`src/rtl/line_filter_pipe.sv`:
```
// line_filter_pipe: prefetches one LCD line of RGB888 pixels from SDRAM, applies a per-frame
// point or 3-tap horizontal filter, and queues the results in a FIFO popped by the LCD.
module line_filter_pipe #(
    parameter int H_ACTIVE   = 640,
    parameter int V_ACTIVE   = 480,
    parameter int H_RD_START = 214,
    parameter int V_RD_START = 34,
    parameter int LEAD       = 4,
    parameter int FIFO_DEPTH = 16
) (
    input  logic        Clock,
    input  logic        Resetn,
    input  logic        Clock_en,
    input  logic        Enable,
    input  logic [2:0]  Filter_config,
    input  logic [10:0] H_Count,
    input  logic [9:0]  V_Count,
    output logic        oRead_in_en,
    input  logic [7:0]  R_in,
    input  logic [7:0]  G_in,
    input  logic [7:0]  B_in,
    input  logic        iRead_out_en,
    output logic [7:0]  R_out,
    output logic [7:0]  G_out,
    output logic [7:0]  B_out,
    output logic        oUnderflow
);
    localparam int          AW      = $clog2(FIFO_DEPTH);
    localparam logic [10:0] H_START = 11'(H_RD_START - LEAD);
    localparam logic [9:0]  V_FIRST = 10'(V_RD_START);
    localparam logic [9:0]  V_LAST  = 10'(V_RD_START + V_ACTIVE - 1);
    localparam logic [9:0]  RD_LAST = 10'(H_ACTIVE - 1);
    localparam logic [AW:0] FULL    = (AW + 1)'(FIFO_DEPTH);

    localparam logic [2:0] F_GRAY   = 3'd1;
    localparam logic [2:0] F_INVERT = 3'd2;
    localparam logic [2:0] F_BLUR   = 3'd3;
    localparam logic [2:0] F_EDGE   = 3'd4;

    typedef enum logic [1:0] {S_IDLE, S_FETCH, S_FLUSH, S_WAIT} state_t;
    typedef struct packed {
        logic [7:0] r;
        logic [7:0] g;
        logic [7:0] b;
    } rgb_t;

    // (x + 2y + z) >> 2 with a 10-bit sum; shared by blur and gray.
    function automatic logic [7:0] tap121(input logic [7:0] x, input logic [7:0] y,
                                          input logic [7:0] z);
        logic [9:0] sum;
        sum = {2'b00, x} + {1'b0, y, 1'b0} + {2'b00, z};
        return sum[9:2];
    endfunction

    function automatic logic [7:0] absdiff(input logic [7:0] x, input logic [7:0] y);
        return (x > y) ? (x - y) : (y - x);
    endfunction

    state_t        state_q, state_d;
    logic [9:0]    rd_cnt_q, rd_cnt_d;
    logic          in_valid_q, in_valid_d;
    logic          have_pix_q, have_pix_d;
    rgb_t          win_a_q, win_a_d, win_b_q, win_b_d, win_c_q, win_c_d;
    logic          win_valid_q, win_valid_d;
    rgb_t          alu_q, alu_d;
    logic          alu_valid_q, alu_valid_d;
    logic [2:0]    cfg_q, cfg_d;
    logic [AW-1:0] wr_ptr_q, wr_ptr_d, rd_ptr_q, rd_ptr_d;
    logic [AW:0]   count_q, count_d;
    rgb_t          out_q, out_d;
    logic          underflow_q, underflow_d;
    rgb_t          fifo_mem_q [FIFO_DEPTH];

    rgb_t       pix_in, alu_res;
    logic [7:0] gray;
    logic       rd_en, start, v_in_range, empty, full, do_push, do_pop;

    assign pix_in     = {R_in, G_in, B_in};
    assign v_in_range = (V_Count >= V_FIRST) && (V_Count <= V_LAST);
    assign start      = Enable && v_in_range && (H_Count == H_START);
    assign rd_en      = Enable && (state_q == S_FETCH) && !Clock_en;
    assign empty      = (count_q == '0);
    assign full       = (count_q == FULL);
    assign do_push    = Enable && alu_valid_q && !full;
    assign do_pop     = Enable && iRead_out_en && !empty;
    assign gray       = tap121(win_b_q.r, win_b_q.g, win_b_q.b);

    assign oRead_in_en = rd_en;
    assign R_out       = out_q.r;
    assign G_out       = out_q.g;
    assign B_out       = out_q.b;
    assign oUnderflow  = underflow_q;

    always_comb begin
        alu_res = win_b_q;
        case (cfg_q)
            F_GRAY:   alu_res = {gray, gray, gray};
            F_INVERT: alu_res = {8'd255 - win_b_q.r, 8'd255 - win_b_q.g, 8'd255 - win_b_q.b};
            F_BLUR:   alu_res = {tap121(win_a_q.r, win_b_q.r, win_c_q.r),
                                 tap121(win_a_q.g, win_b_q.g, win_c_q.g),
                                 tap121(win_a_q.b, win_b_q.b, win_c_q.b)};
            F_EDGE:   alu_res = {absdiff(win_c_q.r, win_a_q.r),
                                 absdiff(win_c_q.g, win_a_q.g),
                                 absdiff(win_c_q.b, win_a_q.b)};
            default:  alu_res = win_b_q;
        endcase
    end

    always_comb begin
        // NOTE: every _d starts as a hold of its _q, so no branch below can infer a latch.
        state_d     = state_q;
        rd_cnt_d    = rd_cnt_q;
        in_valid_d  = rd_en;
        have_pix_d  = have_pix_q;
        win_a_d     = win_a_q;
        win_b_d     = win_b_q;
        win_c_d     = win_c_q;
        win_valid_d = 1'b0;
        alu_d       = win_valid_q ? alu_res : alu_q;
        alu_valid_d = win_valid_q;
        cfg_d       = cfg_q;
        wr_ptr_d    = wr_ptr_q;
        rd_ptr_d    = rd_ptr_q;
        count_d     = count_q;
        out_d       = out_q;
        underflow_d = underflow_q;

        if (V_Count == '0 && H_Count == '0) cfg_d = Filter_config;

        case (state_q)
            S_IDLE: if (start) begin
                state_d    = S_FETCH;
                rd_cnt_d   = '0;
                have_pix_d = 1'b0;
            end
            S_FETCH: if (rd_en) begin
                if (rd_cnt_q == RD_LAST) state_d = S_FLUSH;
                else                     rd_cnt_d = rd_cnt_q + 1'b1;
            end
            // Once the last pixel has landed, shift once more with the right edge replicated.
            S_FLUSH: if (!in_valid_q) begin
                win_a_d     = win_b_q;
                win_b_d     = win_c_q;
                win_valid_d = 1'b1;
                state_d     = S_WAIT;
            end
            S_WAIT: if (H_Count != H_START) state_d = S_IDLE;
            default: state_d = S_IDLE;
        endcase

        if (in_valid_q) begin
            have_pix_d = 1'b1;
            win_c_d    = pix_in;
            if (!have_pix_q) begin
                win_a_d = pix_in;
                win_b_d = pix_in;
            end else begin
                win_a_d     = win_b_q;
                win_b_d     = win_c_q;
                win_valid_d = 1'b1;
            end
        end

        if (do_push) wr_ptr_d = wr_ptr_q + 1'b1;
        if (do_pop)  rd_ptr_d = rd_ptr_q + 1'b1;
        case ({do_push, do_pop})
            2'b10:   count_d = count_q + 1'b1;
            2'b01:   count_d = count_q - 1'b1;
            default: count_d = count_q;
        endcase

        if (iRead_out_en) begin
            if (empty) begin
                out_d       = '0;
                underflow_d = 1'b1;
            end else begin
                out_d = fifo_mem_q[rd_ptr_q];
            end
        end

        if (!Enable) begin
            state_d     = S_IDLE;
            rd_cnt_d    = '0;
            in_valid_d  = 1'b0;
            have_pix_d  = 1'b0;
            win_a_d     = '0;
            win_b_d     = '0;
            win_c_d     = '0;
            win_valid_d = 1'b0;
            alu_d       = '0;
            alu_valid_d = 1'b0;
            cfg_d       = '0;
            wr_ptr_d    = '0;
            rd_ptr_d    = '0;
            count_d     = '0;
            out_d       = '0;
            underflow_d = 1'b0;
        end
    end

    // NOTE: the storage array is not reset; count and pointers alone decide which entries are
    // live, and leaving it reset-free lets it map onto RAM.
    always_ff @(posedge Clock) begin
        if (do_push) fifo_mem_q[wr_ptr_q] <= alu_q;
    end

    // NOTE: non-blocking assignments so every flop samples the pre-edge value of its _d.
    always_ff @(posedge Clock or negedge Resetn) begin
        if (!Resetn) begin
            state_q     <= S_IDLE;
            rd_cnt_q    <= '0;
            in_valid_q  <= 1'b0;
            have_pix_q  <= 1'b0;
            win_a_q     <= '0;
            win_b_q     <= '0;
            win_c_q     <= '0;
            win_valid_q <= 1'b0;
            alu_q       <= '0;
            alu_valid_q <= 1'b0;
            cfg_q       <= '0;
            wr_ptr_q    <= '0;
            rd_ptr_q    <= '0;
            count_q     <= '0;
            out_q       <= '0;
            underflow_q <= 1'b0;
        end else begin
            state_q     <= state_d;
            rd_cnt_q    <= rd_cnt_d;
            in_valid_q  <= in_valid_d;
            have_pix_q  <= have_pix_d;
            win_a_q     <= win_a_d;
            win_b_q     <= win_b_d;
            win_c_q     <= win_c_d;
            win_valid_q <= win_valid_d;
            alu_q       <= alu_d;
            alu_valid_q <= alu_valid_d;
            cfg_q       <= cfg_d;
            wr_ptr_q    <= wr_ptr_d;
            rd_ptr_q    <= rd_ptr_d;
            count_q     <= count_d;
            out_q       <= out_d;
            underflow_q <= underflow_d;
        end
    end

endmodule

```
`config.mk`:
```
export PLATFORM = ihp-sg13g2
export DESIGN_NAME = line_filter_pipe
export DESIGN_NICKNAME = d
export VERILOG_FILES = /design/src/rtl/line_filter_pipe.sv
export SDC_FILE = /design/constraint.sdc
export NUM_CORES = 1
export LEC_CHECK = 0
export BUFFER_PORTS_ARGS = -buffer_cell sg13g2_buf_2
export CAP_MARGIN = 20
export CORE_MARGIN = 20
export CORE_UTILIZATION = 62
export DETAILED_ROUTE_END_ITERATION = 12
export PLACE_DENSITY = 0.82
export SLEW_MARGIN = 15
export SYNTH_ARGS = -nofsm -noshare
export SYNTH_HDL_FRONTEND = slang
export SYNTH_SLANG_ARGS = --single-unit
```
`constraint.sdc`:
```
create_clock -name Clock -period 2.65 [get_ports Clock]
set_clock_uncertainty 0.1 [all_clocks]
set_input_delay 0.53 -clock Clock [delete_from_list [all_inputs] [get_ports Clock]]
set_output_delay 0.53 -clock Clock [all_outputs]
set_load 0.02 [all_outputs]
```
# Word level (Yosys, flattened, before mapping)
# Memories as Yosys holds them, arrays and structs flattened.
# Index checks and enable logic that the tools add are counted.
[word_totals]
reg_bits = 153
ramBits = 384
input_bits = 53
elab_cells = 161
memories = 1
[mem_list]
columns = ["name", "depth", "word_bits", "rd", "rd_ports_with_merged_regs", "write_ports", "line_no", "source"]
rows = [
  ["fifo_mem_q", 16, 24, 1, 0, 1, "72", "rgb_t fifo_mem_q [FIFO_DEPTH];"],
]
[classes]
n_addsub = 22
order_cmp = 5
n_eq_ne = 31
n_mux = 55
n_reduce_logical = 21
[op_table]
columns = ["op", "count"]
rows = [
  ["$mux W24", 15],
  ["$pmux W24 S4", 1],
  ["$sub A8 B8 Y8", 6],
  ["$add A10 B8 Y10", 4],
  ["$add A8 B9 Y10", 4],
  ["$mux W10", 4],
  ["$gt A8 B8 Y1", 3],
  ["$mux W8", 3],
  ["$sub A8 B8 Y8 const A", 3],
  ["$pmux W10 S2", 1],
  ["$mux W1", 16],
  ["$mux W4", 4],
  ["$ne A3 B1 Y1 const B", 5],
  ["$ne A3 B3 Y1 const B", 5],
  ["$ne A2 B1 Y1 const B", 7],
  ["$mux W2", 6],
  ["$eq A11 B8 Y1 const B", 1],
  ["$logic_not A11 Y1", 1],
  ["$ne A11 B8 Y1 const B", 1],
  ["$add A10 B1 Y10 const B", 1],
  ["$eq A10 B10 Y1 const B", 1],
  ["$ge A10 B6 Y1 const B", 1],
  ["$le A10 B10 Y1 const B", 1],
  ["$logic_and A1 B1 Y1", 10],
  ["other kinds (21)", 30],
]

# Logic depth before layout (Yosys ltp)
# Gate-level depths: netlist (run 1).
[depth]
ltp_word = 8
ltp_mapped = 18
mapped_depth_nobuf = 12

# Least setup slack after synthesis (run 1)
# No wires, ideal clock.
[synth_path]
path_kind = "reg2reg"
startpoint = "register win_a_q[18] (netlist bit)"
endpoint = "register alu_q[20] (netlist bit)"
setup_ps = 123
arrival_ps = 1985
path_slack_ps = 441
stages_incl_launch_ff = 18
period_less_slack_ps = 2209
cell_sequence = "dfrbpq_1 buf_16 xnor2_1 xnor2_1 a21o_2 buf_8 nand3_1 buf_4 a221oi_1 buf_4 and2_2 buf_8 nand3b_1 nand4_1 xor2_1 nor2_2 a221oi_1 o21ai_1"
[synth_between]
elab_chain_cells = 5
[synth_rtl]
columns = ["item", "line_no", "source"]
rows = [
  ["start: declaration", "63", "rgb_t win_a_q, win_a_d, win_b_q, win_b_d, win_c_q, win_c_d;"],
  ["start signal: assignment", "231", "win_a_q <= win_a_d;"],
  ["$add A8 B9 Y10 (tied with other cells)", "51", "sum = {2'b00, x} + {1'b0, y, 1'b0} + {2'b00, z};"],
  ["$add A10 B8 Y10 or $mux W8 (tied branches)", "51, 56", ""],
  ["$pmux W24 S4 *", "96", "case (cfg_q)"],
  ["$mux W24 *", "119", "alu_d = win_valid_q ? alu_res : alu_q;"],
  ["$mux W24 *", "181", "if (!Enable) begin"],
  ["end signal: assignment", "235", "alu_q <= alu_d;"],
  ["end: declaration", "65", "rgb_t alu_q, alu_d;"],
]
# Every way passes the cells marked *; elsewhere a longest branch is shown, timed or not. The select of a mux whose other input is x is not followed.
# A chain may end at the register's enable or synchronous reset.

# Final worst setup path (run 1)
[layout_path]
startpoint = "register win_c_q[20] (netlist bit)"
endpoint = "register alu_q[20] (netlist bit)"
[layout_between]
elab_chain_cells = 5
[layout_rtl]
columns = ["item", "line_no", "source"]
rows = [
  ["start: declaration", "63", ""],
  ["start signal: assignment", "233", "win_c_q <= win_c_d;"],
  ["$sub A8 B8 Y8 or $gt A8 B8 Y1 (tied branches)", "56", "return (x > y) ? (x - y) : (y - x);"],
  ["$mux W8", "56", ""],
  ["$pmux W24 S4 *", "96", ""],
  ["$mux W24 *", "119", ""],
  ["$mux W24 *", "181", ""],
]
# Marks and branches as above.

==> results of run 1 <==
==> metal layers <==
layer   track usage, %  routed length, µm  vias to the layer above
Metal5               0                137                        -
Metal4           0.943               8400                       19
Metal3            19.1              47100                     1258
Metal2            34.2              60700                    11400
Metal1               -                  -                    11500
==> worst reg2reg max path, stage by stage, from the launching register on <==
cell      delay, ps
dfrbpq_1        250
xnor2_1         260
xnor2_1         200
a221oi_1        310
a221oi_1        310
and2_2          190
a221oi_1        170
nand4_1         170
xor2_1          120
nor2_2           40
a221oi_1        260
o21ai_1          90
==> synth_stat cells (all sizes together) <==
cell and count:
a21oi 210, a21o 30, o21ai 169, and2 36, nor2 185, tiehi 1
nand2 204, mux4 110, xor2 36, buf 359, a221oi 63, and3 9
nor3 29, or3 8, nand3b 10, or2 30, nor4 20, nand2b 48
or4 3, mux2 411, nand3 56, nor2b 42, inv 96, nand4 17
xnor2 85, a22oi 101, dfrbpq 537, and4 6
==> state kept, by name, summed over array words and instances (netlist names), 5 cells and up <==
signal and cells:
win_b_q 24, G_out 8, win_c_q 24, R_out 8, fifo_mem_q 384, count_q 5, win_a_q 24, B_out 8
rd_cnt_q 10, alu_q 24
==> where the power goes <==
| group | internal, µW | switching, µW |
|---|---|---|
| clock network | 5360 | 2560 |
| registers | 11100 | 106 |
| logic | 729 | 918 |
| total | 17200 | 3590 |
==> cell families (layout without fill, tap and decap cells) <==
family | count (synthesis) | count (layout) | synth area share, %
muxes | 521 | 521 | 21.2
AOI/OAI and AO/OA | 573 | 573 | 10.7
DFF | 537 | 537 | 47.9
xor gates and xnor gates | 121 | 121 | 3.20
and+or+nand+nor | 703 | 703 | 10.8
buffers and inverters | 455 | 627 | 6.27
other | 1 | 384 | 0.0132
==> cells in the final DEF (no fill, tap or decap), types with 2 or more instances in the layout <==
master      n
inv_1      96
nand3_1    56
and4_1      6
a21oi_1   204
nand2_1   203
tiehi     384
xnor2_1    85
nor3_2      2
dfrbpq_1  537
buf_8       2
or2_1      30
nor2_2      5
buf_16     98
nor4_1     19
nor2_1    180
a22oi_1   101
xor2_1     36
mux4_1    110
buf_1     322
nand2b_1   48
buf_4       3
mux2_1    411
and2_1     35
or3_1       8
a21oi_2     6
or4_1       3
buf_2     105
a21o_1     29
nor3_1     27
nor2b_1    41
nand3b_1   10
o21ai_1   169
nand4_1    17
a221oi_1   63
and3_1      8
==> through the flow <==
| step | hold slack, ps | util (%) | cell area (µm²) | power [µW] | setup slack (ps) |
|---|---|---|---|---|---|
| after floorplan | 168 | - | 57800 | 12500 | 441 |
| after global placement | 176 | 66.3 | 58200 | 12800 | 284 |
| after detailed placement | 186 | 66.3 | 58200 | 12900 | 183 |
| after CTS | 192 | 71.4 | 62600 | 20700 | 159 |
| after global routing | 208 | 71.4 | 62700 | 21200 | 6.70 |
| final | 192 | 71.4 | 62700 | 20800 | 73.4 |
==> path summary, 6_finish.rpt <==
path | to | from | cells past startpoint | slack [ps]
worst max register to register | alu_q[20] | win_c_q[20] | 11 | 70
min in group asynchronous | rd_cnt_q[6] | Resetn | 1 | 400
worst min-delay path | oUnderflow | oUnderflow | 2 | 190
worst max-delay path | alu_q[20] | win_c_q[20] | 11 | 70
worst min register to register | oUnderflow | oUnderflow | 2 | 190
max in group asynchronous | alu_q[19] | Resetn | 4 | 1250
==> cell type report <==
| class | instances | area [µm²] |
|---|---|---|
| clock buffer | 98 | 4450 |
| clock inverter | 1 | 5.44 |
| fill | 3551 | 25100 |
| inverter | 96 | 524 |
| multi-input combinational | 1918 | 25200 |
| sequential | 537 | 26300 |
| tie | 384 | 2790 |
| timing repair buffer | 432 | 3380 |
==> key figures, run 1 <==
Clock network
  – Root Buffer Master: buf_16
  – Clock sinks: 537
  – Htree depth: 4
  – CTS resizes: 0
  – Cts hold-fix bufs: 0
  – Reg clk slew, reported paths: 30 ps
  – Max clock buf depth: 3
  – CTS Buf Count: 85
  – CTS tree: done
  – Clock latency on the worst-skew pair: 340 ps
  – Post-CTS setup buffers: 0

Worst setup path
  – Crit path max-delay cell type: a221oi_1
  – CP Cell Sequence: xnor2_1, xnor2_1, a221oi_1, a221oi_1, and2_2, a221oi_1, nand4_1, xor2_1, nor2_2, a221oi_1, o21ai_1
  – Worst setup EP type: flip-flop
  – Crit path top cell by count: a221oi_1
  – Startpoint types: flip-flop
  – CP Max Fanout: 6
  – Top delay family on crit path: compound AO/OA/AOI/OAI gates
  – Worst path arrival time: 2690 ps
  – CP required: 2760 ps
  – CP Buf/Inv Count: 0
  – Critical path class: flip-flop to flip-flop
  – CP peak stage delay: 310 ps

Layout
  – Synth-to-layout area growth: 14.0%
  – Post-Layout Cell Count: 3466
  – Share of cells above drive strength 1: 6.58%
  – Nets: 3507
  – ANT cells: 0

Floorplan
  – Row count: 78
  – Total Die Area: 0.114 mm²
  – Die outline height: 338 µm
  – Initial cell density of the core: 62.6%
  – Chip width: 338 µm
  – Num tapcells: 0
  – Top Ports: 79
  – Core Region: 0.0877 mm²

STA
  – Setup-failing EPs final: 0
  – Final hold violations: 0
  – Final Critical Period: 2580 ps
  – Worst-Margin Slew: 530 ps
  – Final TNS setup: 0 ps
  – Slew HR: 78.9%
  – Period utilization: 97.2%
  – RSZ-0062 raised after global routing: false
  – Max-fanout violation count: 1
  – Fmax: 388 MHz
  – Slew Limit Fails: 0

Run
  – # Max-Cap Violations: 0

Power
  – Leakage power: 2.03 µW
  – Cell area power density: 332 mW/mm²
  – Peak supply drop: 7.71 mV

Logic synthesis
  – Mapped cell area: 0.0550 mm²
  – Synth warn: 1
  – Distinct cell type count after synthesis: 42
  – Sequential area share after synthesis: 47.9%
  – Share of the synthesized area in the top cell type: 47.9%
  – Cells taking the most area after synthesis: dfrbpq_1, mux2_1, mux4_1
  – Synth area leader: dfrbpq_1
  – Post-Syn Area per Cell: 18.9 µm²
  – #FFs+latches synth: 537
  – Synth Instances: 2911

Place
  – Placed instance count: 3362
  – GPL Wtd Cong: 0.511
  – Port Buf Inserts: 78
  – Dpl hpwl: 85000 µm

Global routing
  – Largest net degree at the start of global routing: 17
  – GR Util All Layers: 13.2%
  – Vias in the first global route: 23800
  – GR Overflow Total: 0
  – First-pass GRT wire length: 176000 µm
  – Initial antenna violation count: 0

Routing
  – Via count: 24200
  – DR pass1 iterations: 6
  – Routed wire length: 116000 µm
  – Post-route ant nets: 0
  – Iteration-0 DRC Markers: 1841
  – Via density: 6.98
  – Post-route DRC: 0
  – Routed len/inst: 33.6 µm

Run status
  – Failing checks: max-fanout violations
  – Status: complete, but fails checks

Hold path
  – Hold WC Path Type: flip-flop to flip-flop
Note: power is estimated with default switching activity, not from simulation.
==> run 2, diff against run 1 <==
--- a/config.mk
+++ b/config.mk
@@ -8,9 +8,9 @@
 export BUFFER_PORTS_ARGS = -buffer_cell sg13g2_buf_2
 export CAP_MARGIN = 20
 export CORE_MARGIN = 20
-export CORE_UTILIZATION = 62
+export CORE_UTILIZATION = 53
 export DETAILED_ROUTE_END_ITERATION = 12
-export PLACE_DENSITY = 0.82
+export PLACE_DENSITY = 0.72
 export SLEW_MARGIN = 15
 export SYNTH_ARGS = -nofsm -noshare
 export SYNTH_HDL_FRONTEND = slang
==> key figures, run 2 (synthesis gave the netlist of run 1 again) <==
Run status
  – Status: complete, but fails checks
  – Failing checks: max-fanout violations

Routing
  – Routed len/inst: 32.7 µm (-2.7%)
  – Routed wire length: 113000 µm (-2.6%)
  – Post-route DRC: 0 (unchanged)
  – Wire length on Metal2: 59100 µm (-2.6%)
  – DR WL Metal3: 48600 µm (+3.2%)
  – Via density: 6.73 (-3.6%)
  – Iteration-0 DRC Markers: 1448 (-21%)
  – Via count: 23400 (-3.5%)
  – Post-route ant nets: 0 (unchanged)
  – DR WL Metal4: 5530 µm (-34%)
  – Top sig layer: Metal5
  – DR pass1 iterations: 5 (-1)

Hold path
  – Hold WC Path Type: flip-flop to flip-flop
  – Hold Path Cell Cnt: 1 (-1)
  – Hold Path Origin: rd_cnt_q[6]

Clock network
  – CTS tree: done
  – CTS Buf Count: 85 (unchanged)
  – Htree depth: 4 (unchanged)
  – Max clock buf depth: 3 (unchanged)
  – Clock latency on the worst-skew pair: 330 ps (about the same)
  – Clock sinks: 537 (unchanged)
  – Root Buffer Master: buf_16
  – Cts hold-fix bufs: 0 (unchanged)
  – Reg clk slew, reported paths: 30 ps (about the same)

Global routing
  – Vias in the first global route: 23500 (-1.1%)
  – GR Util All Layers: 11.1% (-2.1 points)
  – Initial antenna violation count: 0 (unchanged)
  – First-pass GRT wire length: 172000 µm (-2.2%)
  – GR Overflow Total: 0 (unchanged)
  – Largest net degree at the start of global routing: 17 (unchanged)

Layout
  – Top reg by flops: fifo_mem_q
  – Most frequent cells in the layout: dfrbpq_1, mux2_1, tiehi
  – Fillers: 4894 (+38%)
  – ANT cells: 0 (unchanged)
  – Nets: 3510 (+0.086%)
  – Area occupied by registers: 0.0263 mm² (about the same)
  – Multi-input combinational cell area: 0.0252 mm² (unchanged)
  – Synth-to-layout area growth: 14.1% (about the same)
  – Max FFs per register: 384 (unchanged)
  – Leading cell type in the layout, fill and taps excluded: dfrbpq_1
  – Share of cells above drive strength 1: 6.92% (+0.34 points)

STA
  – Max-fanout violation count: 1 (unchanged)
  – Period utilization: 95.4% (-1.9 points)
  – Slew HR: 79.3% (+0.38 points)
  – Worst-Margin Slew: 520 ps (-9.56 ps)
  – Final Critical Period: 2530 ps (-49.8 ps)
  – Fmax: 396 MHz (+2.0%)
  – Final hold violations: 0 (unchanged)
  – Final WS setup: 123 ps (+49.8 ps)
  – RSZ-0062 raised after global routing: false
  – Slew Limit Fails: 0 (unchanged)
  – Setup-failing EPs final: 0 (unchanged)
  – Final TNS setup: 0 ps (unchanged)

Place
  – Dpl hpwl: 86600 µm (+1.8%)
  – Post-Place Setup Slack: 68.4 ps (-115 ps)
  – Port Buf Inserts: 78 (unchanged)
  – GPL Wtd Cong: 0.503 (-1.7%)

Floorplan
  – Top Ports: 79 (unchanged)
  – Total Die Area: 0.131 mm² (+15%)
  – Num tapcells: 0 (unchanged)
  – Die outline height: 362 µm (+7.2%)
  – Row count: 84 (+7.7%)
  – Initial cell density of the core: 53.8% (-8.8 points)
  – Chip width: 362 µm (+7.2%)
  – Core Region: 0.102 mm² (+16%)

Power
  – Leakage power: 2.87 µW (+42%)
  – Cell area power density: 331 mW/mm² (-0.17%)
  – Peak supply drop: 27.9 mV (+260%)

Worst setup path
  – Critical path class: flip-flop to flip-flop
  – Startpoint types: flip-flop
  – FF-to-FF path depth: 12 (+1)
  – Reg2reg start: win_a_q[21]
  – CP Max Fanout: 8 (+2)
  – Worst path arrival time: 2630 ps (-60 ps)
  – Worst setup EP type: flip-flop
  – CP required: 2750 ps (about the same)
  – Crit path from: win_a_q[21]

Run
  – # Max-Cap Violations: 0 (unchanged)
[run 2: changes by cell type in the layout (fill, tap and decap cells not counted), sizes merged]
cell | before | now
buf | 530 | 533
[run 2: repair_timing]
action	4_1_cts	5_1_grt
endpoints found under the setup margin	0	7
resized for setup	0	1
setup buffers	0	10
[run 2: power by group]
part           internal, µW  total (µW)  switching (µW)
registers             11100       11200             106
logic                   733        1650             914
clock network          5360        7910            2550
total                 17200       20800            3570
[run 2: per-layer routing]
| metal | up-vias | GRT usage, % |
|---|---|---|
| Metal4 | 14 | 0.571 |
| Metal1 | 11500 | - |
| Metal5 | - | 0 |
| Metal2 | 11000 | 27.6 |
| Metal3 | 842 | 17.1 |
[run 2: through the flow]
step	power, µW	cell area [µm²]	instances	util [%]	hold slack [ps]
after floorplan	12500	57800	3294	-	168
after global placement	12800	58200	3360	57.0	173
after detailed placement	12900	58200	3360	57.0	185
after CTS	20700	62600	3459	61.3	190
after global routing	21200	62700	3469	61.4	214
final	20800	62700	3469	61.4	187
[run 2: worst paths after layout]
kind	slack [ps]	endpoint
max in group asynchronous	1400	alu_q[12]
min in group asynchronous	440	cfg_q[0]
worst min register to register	190	rd_cnt_q[6]
worst min-delay path	190	rd_cnt_q[6]
worst max register to register	120	alu_q[22]
worst max-delay path	120	alu_q[22]
[run 2: area by class of cell]
| cell class | count | area share [%] |
|---|---|---|
| clock inverter | 1 | 0.00868 |
| timing repair buffer | 435 | 5.48 |
| multi-input combinational | 1918 | 40.2 |
| sequential | 537 | 41.9 |
| tie | 384 | 4.44 |
| clock buffer | 98 | 7.09 |
| inverter | 96 | 0.836 |
[run 2: worst max-delay path, stage by stage (launching register included)]
cell	delay, ps
dfrbpq_1	290
xnor2_1	200
nand2_2	120
nor4_1	210
nor4_1	130
a21o_1	190
a221oi_1	290
nor4_1	120
or3_1	160
a221oi_1	160
xnor2_1	140
a221oi_1	180
a21oi_1	80
